`config.mk`:
```
export PLATFORM = ihp-sg13g2
export DESIGN_NAME = ssled_scan
export DESIGN_NICKNAME = d
export VERILOG_FILES = /design/src/rtl/ssled_scan.sv
export SDC_FILE = /design/constraint.sdc
export NUM_CORES = 1
export LEC_CHECK = 0
export BUFFER_PORTS_ARGS = -buffer_cell sg13g2_buf_2
export CORE_MARGIN = 25
export CORE_UTILIZATION = 40
export CTS_CLUSTER_SIZE = 7
export DETAILED_ROUTE_END_ITERATION = 8
export HOLD_SLACK_MARGIN = 0.02
export SYNTH_ARGS = -nofsm -noshare
export SYNTH_HDL_FRONTEND = slang
export SYNTH_SLANG_ARGS = --single-unit
```
`constraint.sdc`:
```
create_clock -name clk -period 1.8 [get_ports clk]
set_input_delay 0.36 -clock clk [delete_from_list [all_inputs] [get_ports clk]]
set_output_delay 0.36 -clock clk [all_outputs]
set_load 0.005 [all_outputs]
```
`src/rtl/ssled_scan.sv`:
```
// ssled_scan: multiplexed N-digit common-anode seven-segment scanner.
//   Ports: clk, rst_n (async active-low), n (nibble k -> digit k), dp (per-digit
//   decimal point), lzb (leading-zero blanking), blank (live force-dark),
//   seg {dp,g..a} active-low, an active-low one-hot-zero, frame_start pulse.
//   Optional macro SSLED_BRIGHTNESS_EN adds input bright[3:0] for PWM dimming.
// Latency: outputs registered; seg/an track the scan index in the same cycle
//   the prescaler enters a new slot. No backpressure.
module ssled_scan #(
  parameter int N_DIGITS = 4,
  parameter int SCAN_DIV = 50000,
  parameter int GUARD    = 16
) (
  input  logic                  clk,
  input  logic                  rst_n,
  input  logic [4*N_DIGITS-1:0] n,
  input  logic [N_DIGITS-1:0]   dp,
  input  logic                  lzb,
  input  logic                  blank,
`ifdef SSLED_BRIGHTNESS_EN
  input  logic [3:0]            bright,
`endif
  output logic [7:0]            seg,
  output logic [N_DIGITS-1:0]   an,
  output logic                  frame_start
);

  localparam int PW = (SCAN_DIV > 1) ? $clog2(SCAN_DIV) : 1;
  localparam int IW = $clog2(N_DIGITS);

  logic [PW-1:0]         presc, presc_nxt;
  logic [IW-1:0]         idx, idx_nxt;
  logic [4*N_DIGITS-1:0] sh_n, sh_n_nxt;
  logic [N_DIGITS-1:0]   sh_dp, sh_dp_nxt;
  logic                  sh_lzb, sh_lzb_nxt;
  logic                  tick, wrap;

  assign tick = (presc == PW'(SCAN_DIV - 1));
  assign wrap = tick && (idx == IW'(N_DIGITS - 1));

  // Everything visible is computed from next-state values and registered, so
  // the output pins line up exactly with the counter/shadow they depend on.
  always_comb begin
    presc_nxt  = tick ? '0 : presc + PW'(1);
    idx_nxt    = idx;
    if (tick) idx_nxt = wrap ? '0 : idx + IW'(1);
    sh_n_nxt   = wrap ? n   : sh_n;
    sh_dp_nxt  = wrap ? dp  : sh_dp;
    sh_lzb_nxt = wrap ? lzb : sh_lzb;
  end

`ifdef SSLED_BRIGHTNESS_EN
  logic [3:0] pwm_cnt, pwm_nxt;
  assign pwm_nxt = pwm_cnt + 4'd1;
  always_ff @(posedge clk or negedge rst_n) begin
    if (!rst_n) pwm_cnt <= 4'd0;
    else        pwm_cnt <= pwm_nxt;
  end
`endif

  logic [4*N_DIGITS-1:0] shifted;
  logic [3:0]            nib;
  logic                  hi_zero, blanked, guard, dark;
  logic [6:0]            dec;
  logic [7:0]            seg_nxt;
  logic [N_DIGITS-1:0]   an_nxt;

  always_comb begin
    // Shifting the selected nibble down to bit 0 also tells us whether this
    // digit and all more-significant ones are zero (leading-zero test).
    shifted = sh_n_nxt >> (4 * idx_nxt);
    nib     = shifted[3:0];
    hi_zero = (shifted == '0);
    blanked = sh_lzb_nxt && (idx_nxt != '0) && hi_zero;
    guard   = (presc_nxt < PW'(GUARD));
    case (nib)
      4'h0: dec = 7'b1000000;  4'h1: dec = 7'b1111001;
      4'h2: dec = 7'b0100100;  4'h3: dec = 7'b0110000;
      4'h4: dec = 7'b0011001;  4'h5: dec = 7'b0010010;
      4'h6: dec = 7'b0000010;  4'h7: dec = 7'b1111000;
      4'h8: dec = 7'b0000000;  4'h9: dec = 7'b0010000;
      4'hA: dec = 7'b0001000;  4'hB: dec = 7'b0000011;
      4'hC: dec = 7'b1000110;  4'hD: dec = 7'b0100001;
      4'hE: dec = 7'b0000110;  default: dec = 7'b0001110;
    endcase
    // A blanked leading digit keeps its decimal point.
    seg_nxt = guard ? 8'hFF : {~sh_dp_nxt[idx_nxt], (blanked ? 7'h7F : dec)};
    dark    = guard || blank;
`ifdef SSLED_BRIGHTNESS_EN
    dark    = dark || !(pwm_nxt < bright);
`endif
    an_nxt  = dark ? '1 : ~(N_DIGITS'(1) << idx_nxt);
  end

  always_ff @(posedge clk or negedge rst_n) begin
    if (!rst_n) begin
      presc       <= '0;
      idx         <= '0;
      sh_n        <= '0;
      sh_dp       <= '0;
      sh_lzb      <= 1'b0;
      seg         <= 8'hFF;
      an          <= '1;
      frame_start <= 1'b0;
    end else begin
      presc       <= presc_nxt;
      idx         <= idx_nxt;
      sh_n        <= sh_n_nxt;
      sh_dp       <= sh_dp_nxt;
      sh_lzb      <= sh_lzb_nxt;
      seg         <= seg_nxt;
      an          <= an_nxt;
      frame_start <= wrap;
    end
  end

endmodule

```
==> summary.txt, run 1 <==
Run status
  – Run status: completed

Synthesis
  – Synth warn: 1
  – Post-Syn Instances: 297
  – Cell taking the most area after synthesis: dfrbpq_1
  – Post-Syn Area: around 5300 sq um
  – Post-synth net total: about 320
  – Synth top cells by count: dfrbpq_1 (52), nand2_1 (34), mux2_1 (28), inv_1 (19), nor2_1 (19)
  – Most common cell in the netlist: dfrbpq_1
  – Synth top area share: 48.4%
  – Flops & latches, synth: between 50 and 60
  – Synth unique cells: 36
  – Synth area leaders: dfrbpq_1 (48%), mux2_1 (9.7%), nand2_1 (4.7%)
  – Sequential area share after synthesis: ~48%
  – Syn_area_per_cell: 17.7 sq um
  – Most used DFF post-synth: dfrbpq_1

STA
  – Max-fanout violation count: 0
  – Rel. slew slack: about nine tenths
  – Total negative slack: 0 ns
  – Fin. Hold Viols: 0
  – Unrepaired setup endpoints after global routing: yes
  – Period utilisation layout: between 90% and 100%
  – Clock skew: 0.00509 ns
  – Slew @ Worst Pin: about 0.22 ns
  – Max Slew Vio Count: 0
  – FMAX: 582 MHz
  – Setup-failing EPs final: 0
  – Hold slack: about 0.29 ns
  – Post-route minimum period: about 1.7 ns

Final layout
  – Nets: a little over 400
  – Non-filler instance count after layout: just under 400
  – Fillers: between 700 and 800
  – Share of cells above drive strength 1: between 20% and 30%
  – Area Overhead vs Synth: 15.8%
  – Fin area: about 6000 sq um
  – Diodes inserted: 0

Power and ir drop
  – PD cells: 327 nW/um^2
  – Maximum VDD drop: about 4.7 mV
  – Pleak: 430 nW

Worst hold path
  – Hold path depth: 3
  – HP Class: in -> reg

Clock tree
  – Longest Clk Path Bufs: 2
  – Worst-Skew Late Latency: 0.24 ns
  – Num CTS Buffers: 9
  – H-tree level count: 3
  – Clk root buf: buf_4
  – Hold-fix buffers, CTS: 0
  – Clk slew on worst S/H paths: 0.05 ns
  – TritonCTS clock tree: done
  – CTS Sinks: 52

Die
  – Number of cell rows: 29
  – Die area: roughly 27000 sq um
  – Core region area: 12500 sq um
  – Initial Util: between 40% and 50%
  – Taps Inserted: 0
  – DIE WIDTH: roughly 160 um
  – Die H: around 160 um
  – Io pins: 37

Placed design
  – HPWL reported at the end of detailed placement: 7330 um
  – GP Congestion: roughly 0.47
  – Port buffer count: 36
  – Placed Cells: 360
  – Cell Area, Placed: around 5700 sq um

Global route
  – Total grt overflow: 0
  – Largest net degree at the start of global routing: 9
  – Global-route track usage on Metal3: a little over 8%
  – GR peak layer: Metal2
  – Vias in the first global route: between 2000 and 2500
  – GRT Util Overall: a little under 5%
  – Metal4 Resource Use GR: 0%
  – First-pass GRT wire length: between 10000 and 15000 um
  – Initial antenna violation count: 0
  – Metal2 usage: 11.6%

Routing
  – DR WL Metal4: roughly 150 um
  – Pre-antenna DRT Iters: 4
  – Initial DRC count: about 170
  – Via/cell ratio: a little under 6
  – Remaining DRCs: 0
  – WL Metal2: a little under 5000 um
  – Antenna-violating nets left: 0
  – DR vias: about 2300
  – Total wire length: roughly 9400 um
  – Wire length on Metal3: between 4000 and 5000 um
  – Routed len/inst: 24.2 um

Worst setup path
  – Cell count of the worst reg-to-reg path: 10
  – Flop-to-flop setup slack: a little over 0.08 ns
  – Crit path launch: presc[14]
  – Worst Path Required: roughly 1.9 ns
  – RR Endpoint: seg[2]
  – WP data arrival: ~1.8 ns
  – CP Class: reg -> reg
  – Crit end category: flip-flop
  – Setup crit start kind: flip-flop
  – Critical path fanouts, max: 6
  – Worst R2R Start: presc[14]
  – Worst setup path endpoint: seg[2]

Flow run
  – Max cap viols: 0
## cell usage in the layout (no fill, tap or decap), types with 6 or more instances in the layout
| cell | count |
|---|---|
| a21oi_1 | 9 |
| a221oi_1 | 8 |
| nand3_1 | 9 |
| mux2_1 | 28 |
| nor3_1 | 6 |
| and2_1 | 9 |
| o21ai_1 | 17 |
| dfrbpq_1 | 49 |
| inv_1 | 23 |
| nor2b_1 | 7 |
| buf_1 | 49 |
| buf_4 | 13 |
| nor2_1 | 17 |
| xnor2_1 | 14 |
| buf_2 | 43 |
| nand2_1 | 33 |
## flip-flops by register name, indices dropped and copies added, names as in the netlist
name,count
seg,8
sh_dp,4
sh_n,16
frame_start,1
presc,16
sh_lzb,1
idx,2
an,4
## routing by layer
layer   vias up  share of wire (%)
Metal1     1259                  -
Metal2     1033                 51
Metal3       37                 47
Metal4        0                1.6
Metal5        -                  0
## where the power goes
| group | internal (W) | total (W) | switching (W) |
|---|---|---|---|
| Clock | 0.000191 | 0.000439 | 0.000247 |
| Sequential | 0.00152 | 0.00152 | 0.000000136 |
| Combinational | 0.0000172 | 0.0000386 | 0.0000213 |
| Total | 0.00173 | 0.00200 | 0.000269 |
## how the worst min path moves through the flow
stage                     to     start  slack (ns)
floorplan           presc[1]  presc[1]        0.27
global placement    presc[1]  presc[1]        0.29
detailed placement  presc[3]  presc[3]        0.29
CTS                 sh_n[10]     n[10]        0.28
global route        sh_n[10]     n[10]        0.27
finish              sh_n[10]     n[10]        0.29
## cells by family after synthesis
| kind of cell | count (synthesis) | share of synthesized area [%] |
|---|---|---|
| AO/OA/AOI/OAI | 40 | 8.06 |
| AND/OR/NAND/NOR | 120 | 21.3 |
| flip-flops | 52 | 48.4 |
| XOR/XNOR | 18 | 4.96 |
| buffers and inverters | 36 | 5.79 |
| multiplexers | 31 | 11.5 |
## worst max-delay path: stages, from the launching register on
cell and delay (ns):
dfrbpq_2 0.21, and2_2 0.11, nand4_1 0.19, nor3_2 0.18
buf_8 0.13, mux4_1 0.23, mux2_2 0.16, buf_2 0.10
nand2b_1 0.11, o21ai_1 0.09, a221oi_1 0.08
## through the flow
stage / utilization, % / worst slack (ns) / power (W)
2_1_floorplan: - / 0.197 / 0.00154
3_3_place_gp: 45.9 / 0.0346 / 0.00158
3_5_place_dp: 45.9 / -0.0379 / 0.00158
4_1_cts: 47.2 / 0.00312 / 0.00201
5_1_grt: 48.7 / -0.0564 / 0.00205
6_report: 48.7 / 0.0819 / 0.00200
## final cells by class
cell class | instances | area [sq um] | area share [%]
Clock buffer | 9 | 131 | 2.14
Clock inverter | 4 | 21.8 | 0.357
Inverter | 19 | 103 | 1.70
Multi-Input combinational cell | 209 | 2430 | 40.0
Sequential cell | 52 | 2550 | 41.9
Timing Repair Buffer | 98 | 851 | 14.0
## repair_timing
| action | 4_1_cts | 5_1_grt |
|---|---|---|
| pin swaps | 1 | 17 |
| setup buffers | 1 | 17 |
| setup endpoints to repair | 7 | 26 |
| gates resized for setup | 0 | 16 |
Power figures use the tool's default switching activity.
==> run 2, diff against run 1 <==
--- a/config.mk
+++ b/config.mk
@@ -5,9 +5,10 @@
 export SDC_FILE = /design/constraint.sdc
 export NUM_CORES = 1
 export LEC_CHECK = 0
+export ABC_AREA = 1
 export BUFFER_PORTS_ARGS = -buffer_cell sg13g2_buf_2
 export CORE_MARGIN = 25
-export CORE_UTILIZATION = 40
+export CORE_UTILIZATION = 36
 export CTS_CLUSTER_SIZE = 7
 export DETAILED_ROUTE_END_ITERATION = 8
 export HOLD_SLACK_MARGIN = 0.02
==> run 2 against run 1 <==
Effect of this change: worst setup slack lost 0.044 ns; worst hold slack worse by 0.012 ns; clock power up 3%; largest power group unchanged; wire length grew 0.57%; critical path type unchanged; die area grew 5.5%; highest routed layer unchanged; sequential cell count unchanged; final area up 0.54%.
==> summary.txt, run 2 <==
Worst setup path
  – WP data arrival: 1.88 ns (+0.05 ns)
  – Crit path cell chain: nand3_1 > nor2_2 > nand2_2 > nor3_2 > buf_2 > nand3_1 > nand3_1 > nand3_1 > nand2_2 > nand2_2 > buf_2 > buf_1 > nor2_2 > nor2_1 > nor3_2
  – RR Endpoint: seg[0]
  – Crit path max-delay cell type: dfrbpq_2
  – Worst R2R Start: presc[1]
  – Worst Path Required: 1.92 ns (about the same)
  – Crit end category: flip-flop
  – Cell count of the worst reg-to-reg path: 15 (+5)
  – Worst path max stage delay: 0.20 ns (-0.03 ns)
  – CP Class: reg -> reg
  – Critical path fanouts, max: 7 (+1)
  – CP most frequent cell: nand3_1
  – Flop-to-flop setup slack: 0.04 ns (-0.04 ns)
  – Setup crit start kind: flip-flop

Power and ir drop
  – Combinational power share: 2.4% (+0.5 points)
  – Maximum VDD drop: 4.93 mV (+3.9%)
  – Pint: 0.00174 W (+0.71%)
  – Net Sw Frac: 14.2% (+0.72 points)
  – Pwr Total: 0.00203 W (+1.6%)
  – Clock power share: 22.4% (+0.4 points)
  – Sequential cell fraction of total power: 75.3% (-0.8 points)
  – PD cells: 331 nW/um^2 (+1.0%)
  – Switching power of the nets: 0.000288 W (+7.0%)
  – Pleak: 511 nW (+19%)

Routing
  – Routed len/inst: 20.5 um (-15%)
  – WL Metal2: 5570 um (+15%)
  – Antenna-violating nets left: 0 (unchanged)
  – DR vias: 2417 (+3.8%)
  – Remaining DRCs: 0 (unchanged)
  – Pre-antenna DRT Iters: 4 (unchanged)
  – Via/cell ratio: 5.22 (-12%)
  – Initial DRC count: 137 (-17%)
  – DR WL Metal4: 60 um (-59%)
  – Wire length on Metal3: 3870 um (-13%)
  – Total wire length: 9500 um (+0.57%)

STA
  – Post-route minimum period: 1.76 ns (+0.0443 ns)
  – Post-route setup slack: 0.0376 ns (-0.0443 ns)
  – Unrepaired setup endpoints after global routing: yes
  – Fin. Hold Viols: 0 (unchanged)
  – Max-fanout violation count: 0 (unchanged)
  – FMAX: 567 MHz (-2.5%)
  – Slew @ Worst Pin: 0.239 ns (+0.0167 ns)
  – Rel. slew slack: 90.5% (-0.66 points)
  – Max Slew Vio Count: 0 (unchanged)
  – Period utilisation layout: 97.9% (+2.5 points)
  – Setup-failing EPs final: 0 (unchanged)
  – Clock skew: 0.00979 ns (+0.00470 ns)

Global route
  – Largest net degree at the start of global routing: 9 (unchanged)
  – Vias in the first global route: 2434 (+0.21%)
  – Initial antenna violation count: 0 (unchanged)
  – Total grt overflow: 0 (unchanged)
  – First-pass GRT wire length: 14600 um (-1.4%)
  – GRT Util Overall: 4.48% (-0.37 points)

Synthesis
  – Synth top area share: 49.8% (+1.4 points)
  – Synth top cells by count: nand2_1 (66), inv_1 (56), dfrbpq_1 (52), nor2_1 (38), nand3_1 (29)
  – Post-synth net total: 381 (+19%)
  – Post-Syn Instances: 357 (+20%)
  – Synth area leaders: dfrbpq_1 (50%), nand2_1 (9.4%), inv_1 (6.0%)
  – Sequential area share after synthesis: 49.8% (+1.4 points)
  – Most used DFF post-synth: dfrbpq_1
  – Synth unique cells: 28 (-22%)
  – Most common cell in the netlist: nand2_1
  – Flops & latches, synth: 52 (unchanged)
  – Post-Syn Area: 5110 sq um (-2.9%)
  – Syn_area_per_cell: 14.3 sq um (-19%)
  – Synth warn: 1 (unchanged)
  – Cell taking the most area after synthesis: dfrbpq_1

Placed design
  – GP Congestion: 0.480 (+2.6%)
  – HPWL reported at the end of detailed placement: 7530 um (+2.7%)
  – Port buffer count: 36 (unchanged)
  – Pre-CTS WS: -0.00141 ns (+0.0365 ns)

Worst hold path
  – Worst hold endpoint: presc[1]
  – HP Class: reg -> reg
  – Hold path depth: 1 (-2)
  – Hold Path Origin: presc[1]

Die
  – Die H: 169 um (+2.7%)
  – Number of cell rows: 31 (+6.9%)
  – Taps Inserted: 0 (unchanged)
  – Core region area: 13900 sq um (+11%)
  – DIE WIDTH: 169 um (+2.7%)
  – Io pins: 37 (unchanged)
  – Initial Util: 36.8% (-5.2 points)
  – Die area: 28600 sq um (+5.5%)

Final layout
  – Area Overhead vs Synth: 19.8%
  – Diodes inserted: 0 (unchanged)
  – Nets: 485 (+17%)
  – Most frequent cells in the layout: inv_1 (60), nand2_1 (53), dfrbpq_1 (51), buf_1 (50), buf_2 (46)
  – Commonest non-fill, non-tap cell in the layout: inv_1
  – Biggest regs: presc: 16 flops, sh_n: 16 flops, seg: 8 flops
  – Share of cells above drive strength 1: 26.1% (+5.4 points)

Clock tree
  – H-tree level count: 3 (unchanged)
  – Num CTS Buffers: 9 (unchanged)
  – Clk root buf: buf_4
  – Hold-fix buffers, CTS: 0 (unchanged)
  – TritonCTS clock tree: done
  – Clk slew on worst S/H paths: 0.06 ns (about the same)
  – Longest Clk Path Bufs: 2 (unchanged)
  – Worst-Skew Late Latency: 0.24 ns (about the same)
  – CTS Sinks: 52 (unchanged)

Run status
  – Run status: completed

Flow run
  – Max cap viols: 0 (unchanged)
[run 2: changes by cell type after synthesis, sizes merged, moves of 6 or more]
| cell | previous run | this run |
|---|---|---|
| nand2 | 34 | 80 |
| inv | 19 | 60 |
| mux2 | 29 | 2 |
| nor2 | 19 | 46 |
| nand3 | 9 | 29 |
| nand2b | 4 | 23 |
| buf | 17 | 5 |
| o21ai | 17 | 6 |
| a221oi | 8 | 0 |
| and2 | 13 | 5 |
| xnor2 | 14 | 6 |
| nor4 | 7 | 1 |
[run 2: kinds of logic (layout without fill, tap and decap cells)]
logic type / Yosys count / in the layout / share of synthesized area, %
AND/OR/NAND/NOR: 212 / 212 / 35.9
flip-flops: 52 / 52 / 49.8
XOR/XNOR: 7 / 7 / 1.99
multiplexers: 2 / 2 / 0.781
AO/OA/AOI/OAI: 19 / 19 / 3.48
buffers and inverters: 65 / 171 / 8.06
[run 2: worst max-delay path by stage]
stage | end | depth (start not counted) | startpoint
final | seg[0] | 15 | presc[1]
after global routing | seg[5] | 15 | presc[0]
after CTS | seg[3] | 14 | presc[1]
after detailed placement | seg[5] | 14 | presc[1]
after global placement | seg[3] | 16 | presc[1]
after floorplan | seg[3] | 16 | presc[0]
[run 2: routing by layer]
metal,up-vias,GRT usage (%),share of wire [%]
Metal5,-,0,0
Metal4,0,0,0.63
Metal3,13,7.02,41
Metal2,1047,11.4,59
Metal1,1357,-,-
[run 2: power by group through the flow]
stage / logic [W] / clock network [W] / registers (W)
after floorplan: 0.00000906 / 0 / 0.00155
after global placement: 0.0000477 / 0 / 0.00155
after detailed placement: 0.0000485 / 0 / 0.00155
after CTS: 0.0000487 / 0.000464 / 0.00153
after global routing: 0.0000536 / 0.000506 / 0.00152
final: 0.0000478 / 0.000454 / 0.00153
[run 2: stage by stage]
step           hold slack, ns  area [sq um]  TNS (ns)  std cells  util [%]
3_3_place_gp            0.270          5770         0        439      41.5
6_report                0.281          6130         0        463      44.1
2_1_floorplan           0.260          5110         0        357         -
3_5_place_dp            0.278          5770  -0.00141        439      41.5
4_1_cts                 0.291          5930         0        452      42.7
5_1_grt                 0.290          6130    -0.989        463      44.1
[run 2: final cells by class]
| cell class | instances | area [sq um] |
|---|---|---|
| Clock buffer | 9 | 131 |
| Fill cell | 881 | 7770 |
| Multi-Input combinational cell | 240 | 2270 |
| Timing Repair Buffer | 98 | 818 |
| Clock inverter | 4 | 21.8 |
| Sequential cell | 52 | 2550 |
| Inverter | 60 | 337 |
[run 2: repair_timing]
| item | CTS | global route |
|---|---|---|
| gates resized for setup | 2 | 33 |
| endpoints found under the setup margin | 2 | 12 |
| endpoints found under the hold margin | 0 | 0 |
| setup buffers | 0 | 11 |
| pin swaps | 0 | 22 |
[run 2: critical path: cells and delay by family, from the launching register on]
kind                   cells  cell delay (ns)
and+or+nand+nor           12             1.10
buffers and inverters      3             0.34
DFF                        1             0.20
==> run 3, diff against run 2 <==
--- a/config.mk
+++ b/config.mk
@@ -6,11 +6,11 @@
 export NUM_CORES = 1
 export LEC_CHECK = 0
 export ABC_AREA = 1
-export BUFFER_PORTS_ARGS = -buffer_cell sg13g2_buf_2
 export CORE_MARGIN = 25
 export CORE_UTILIZATION = 36
 export CTS_CLUSTER_SIZE = 7
 export DETAILED_ROUTE_END_ITERATION = 8
+export DONT_BUFFER_PORTS = 1
 export HOLD_SLACK_MARGIN = 0.02
 export SYNTH_ARGS = -nofsm -noshare
 export SYNTH_HDL_FRONTEND = slang
==> run 3 against run 2 <==
Effect of this change: fmax down 1.8%; critical path depth increased by 2; clock skew down 0.0017 ns; critical endpoint is now seg[3].
==> summary.txt, run 3 (synthesis gave the netlist of run 2 again) <==
Die
  – Core region area: 13900 sq um (unchanged)
  – Die H: 169 um (unchanged)
  – DIE WIDTH: 169 um (unchanged)
  – Die area: 28600 sq um (unchanged)
  – Initial Util: 36.8% (unchanged)
  – Io pins: 37 (unchanged)
  – Number of cell rows: 31 (unchanged)
  – Taps Inserted: 0 (unchanged)

Power and ir drop
  – Pleak: 526 nW (+2.9%)
  – PD cells: 342 nW/um^2 (+3.3%)
  – Maximum VDD drop: 5.20 mV (+5.5%)

Placed design
  – Port buffer count: 0 (-100%)
  – GP Congestion: 0.479 (-0.23%)
  – Pre-CTS WS: 0.000326 ns (+0.00173 ns)
  – HPWL reported at the end of detailed placement: 7290 um (-3.1%)
  – Placed Cells: 380 (-13%)

STA
  – Fin. Hold Viols: 0 (unchanged)
  – Unrepaired setup endpoints after global routing: yes
  – Period utilisation layout: 99.7% (+1.8 points)
  – Slew @ Worst Pin: 0.176 ns (-0.0636 ns)
  – Clock skew: 0.00806 ns (-0.00173 ns)
  – Post-route minimum period: 1.79 ns (+0.0316 ns)
  – Post-route setup slack: 0.00602 ns (-0.0316 ns)
  – Max-fanout violation count: 0 (unchanged)
  – FMAX: 557 MHz (-1.8%)
  – Rel. slew slack: 93.0% (+2.5 points)
  – Setup-failing EPs final: 0 (unchanged)
  – Max Slew Vio Count: 0 (unchanged)

Worst setup path
  – CP Class: reg -> reg
  – Worst Path Required: 1.91 ns (about the same)
  – Setup crit start kind: flip-flop
  – RR Endpoint: seg[3]
  – Worst R2R Start: presc[2]
  – Crit path launch: presc[2]
  – Flop-to-flop setup slack: 0.006 ns (-0.03 ns)
  – Worst setup path endpoint: seg[3]
  – Crit end category: flip-flop
  – Critical path fanouts, max: 5 (-2)
  – WP data arrival: 1.91 ns (+0.03 ns)
  – Cell count of the worst reg-to-reg path: 17 (+2)

Routing
  – Total wire length: 9680 um (+1.9%)
  – Pre-antenna DRT Iters: 4 (unchanged)
  – DR vias: 2349 (-2.8%)
  – Via/cell ratio: 5.72 (+9.5%)
  – Initial DRC count: 91 (-34%)
  – Remaining DRCs: 0 (unchanged)
  – Routed len/inst: 23.5 um (+15%)
  – Antenna-violating nets left: 0 (unchanged)

Clock tree
  – Num CTS Buffers: 9 (unchanged)
  – Hold-fix buffers, CTS: 0 (unchanged)
  – Clk root buf: buf_4
  – H-tree level count: 3 (unchanged)
  – CTS Sinks: 52 (unchanged)
  – TritonCTS clock tree: done
  – Worst-Skew Late Latency: 0.23 ns (about the same)
  – Clk slew on worst S/H paths: 0.05 ns (about the same)
  – Longest Clk Path Bufs: 2 (unchanged)

Final layout
  – Util after Layout: 41.8% (-2.3 points)
  – Nets: 433 (-11%)
  – Multi-input gate area: 2320 sq um (+2.0%)
  – Commonest non-fill, non-tap cell in the layout: inv_1
  – Biggest regs: presc: 16 flops, sh_n: 16 flops, seg: 8 flops
  – Share of cells above drive strength 1: 23.4% (-2.8 points)
  – Diodes inserted: 0 (unchanged)
  – Non-filler instance count after layout: 411 (-11%)
  – Area Overhead vs Synth: 13.6%
  – Fillers: 902 (+2.4%)
  – Most frequent cells in the layout: inv_1 (59), nand2_1 (52), dfrbpq_1 (50), buf_1 (35), nand3_1 (29)
  – Register area: 2550 sq um (about the same)

Global route
  – First-pass GRT wire length: 14500 um (-0.39%)
  – Initial antenna violation count: 0 (unchanged)
  – Largest net degree at the start of global routing: 53 (+44)
  – Vias in the first global route: 2339 (-3.9%)
  – Total grt overflow: 0 (unchanged)
  – GRT Util Overall: 4.54% (+0.062 points)

Flow run
  – Max cap viols: 0 (unchanged)

Worst hold path
  – HP Class: in -> async

Run status
  – Run status: completed
-- run 3: worst max-delay path: stages, from the launching register on --
cell      delay [ns]
dfrbpq_1        0.20
nand3_1         0.12
nor2_2          0.09
nand2_2         0.08
nor3_2          0.15
nand2_2         0.12
buf_8           0.11
nand2_2         0.05
buf_1           0.12
inv_2           0.06
nand2_1         0.05
nor2b_1         0.04
nor2b_2         0.11
nand2_2         0.11
nand2_2         0.06
nand2_2         0.05
a21oi_1         0.10
nor2_2          0.05
-- run 3: how the worst min path moves through the flow --
stage | startpoint | endpoint | slack, ns
6_report | rst_n | sh_n[0] | 0.23
5_1_grt | rst_n | sh_lzb | 0.20
4_1_cts | rst_n | sh_lzb | 0.23
3_5_place_dp | presc[3] | presc[3] | 0.28
3_3_place_gp | presc[3] | presc[3] | 0.27
2_1_floorplan | presc[1] | presc[1] | 0.26
-- run 3: final cells by class --
cell class / count / area share (%)
sequential: 52 / 43.9
timing repair buffer: 46 / 7.72
clock inverter: 4 / 0.375
multi-input combinational: 240 / 39.9
inverter: 60 / 5.84
clock buffer: 9 / 2.25
-- run 3: per-layer routing --
metal	share of wire, %	up-vias	track usage (%)	routed length (um)
Metal3	39	44	6.76	3790
Metal2	58	1055	12.0	5640
Metal4	2.5	0	0	242
Metal1	-	1250	-	-
Metal5	0	-	0	0
-- run 3: per-stage QoR --
stage,setup TNS [ns],total power [W],instance area [sq um],hold slack [ns]
after CTS,0,0.00200,5450,0.234
final,0,0.00198,5810,0.230
after detailed placement,0,0.00156,5270,0.278
after global placement,0,0.00156,5270,0.271
after floorplan,0,0.00156,5110,0.260
after global routing,-1.74,0.00204,5810,0.200
-- run 3: report_power, final --
| part | switching, W | internal, W | total [W] |
|---|---|---|---|
| Combinational | 0.00000549 | 0.00000658 | 0.0000121 |
| Clock | 0.000253 | 0.000191 | 0.000445 |
| Sequential | 0.000000885 | 0.00153 | 0.00153 |
| Total | 0.000259 | 0.00172 | 0.00198 |
-- run 3: repair_timing --
action,CTS,global route
setup buffers,0,19
endpoints found under the setup margin,6,12
pin swaps,2,17
gates resized for setup,7,48
cloned,0,0
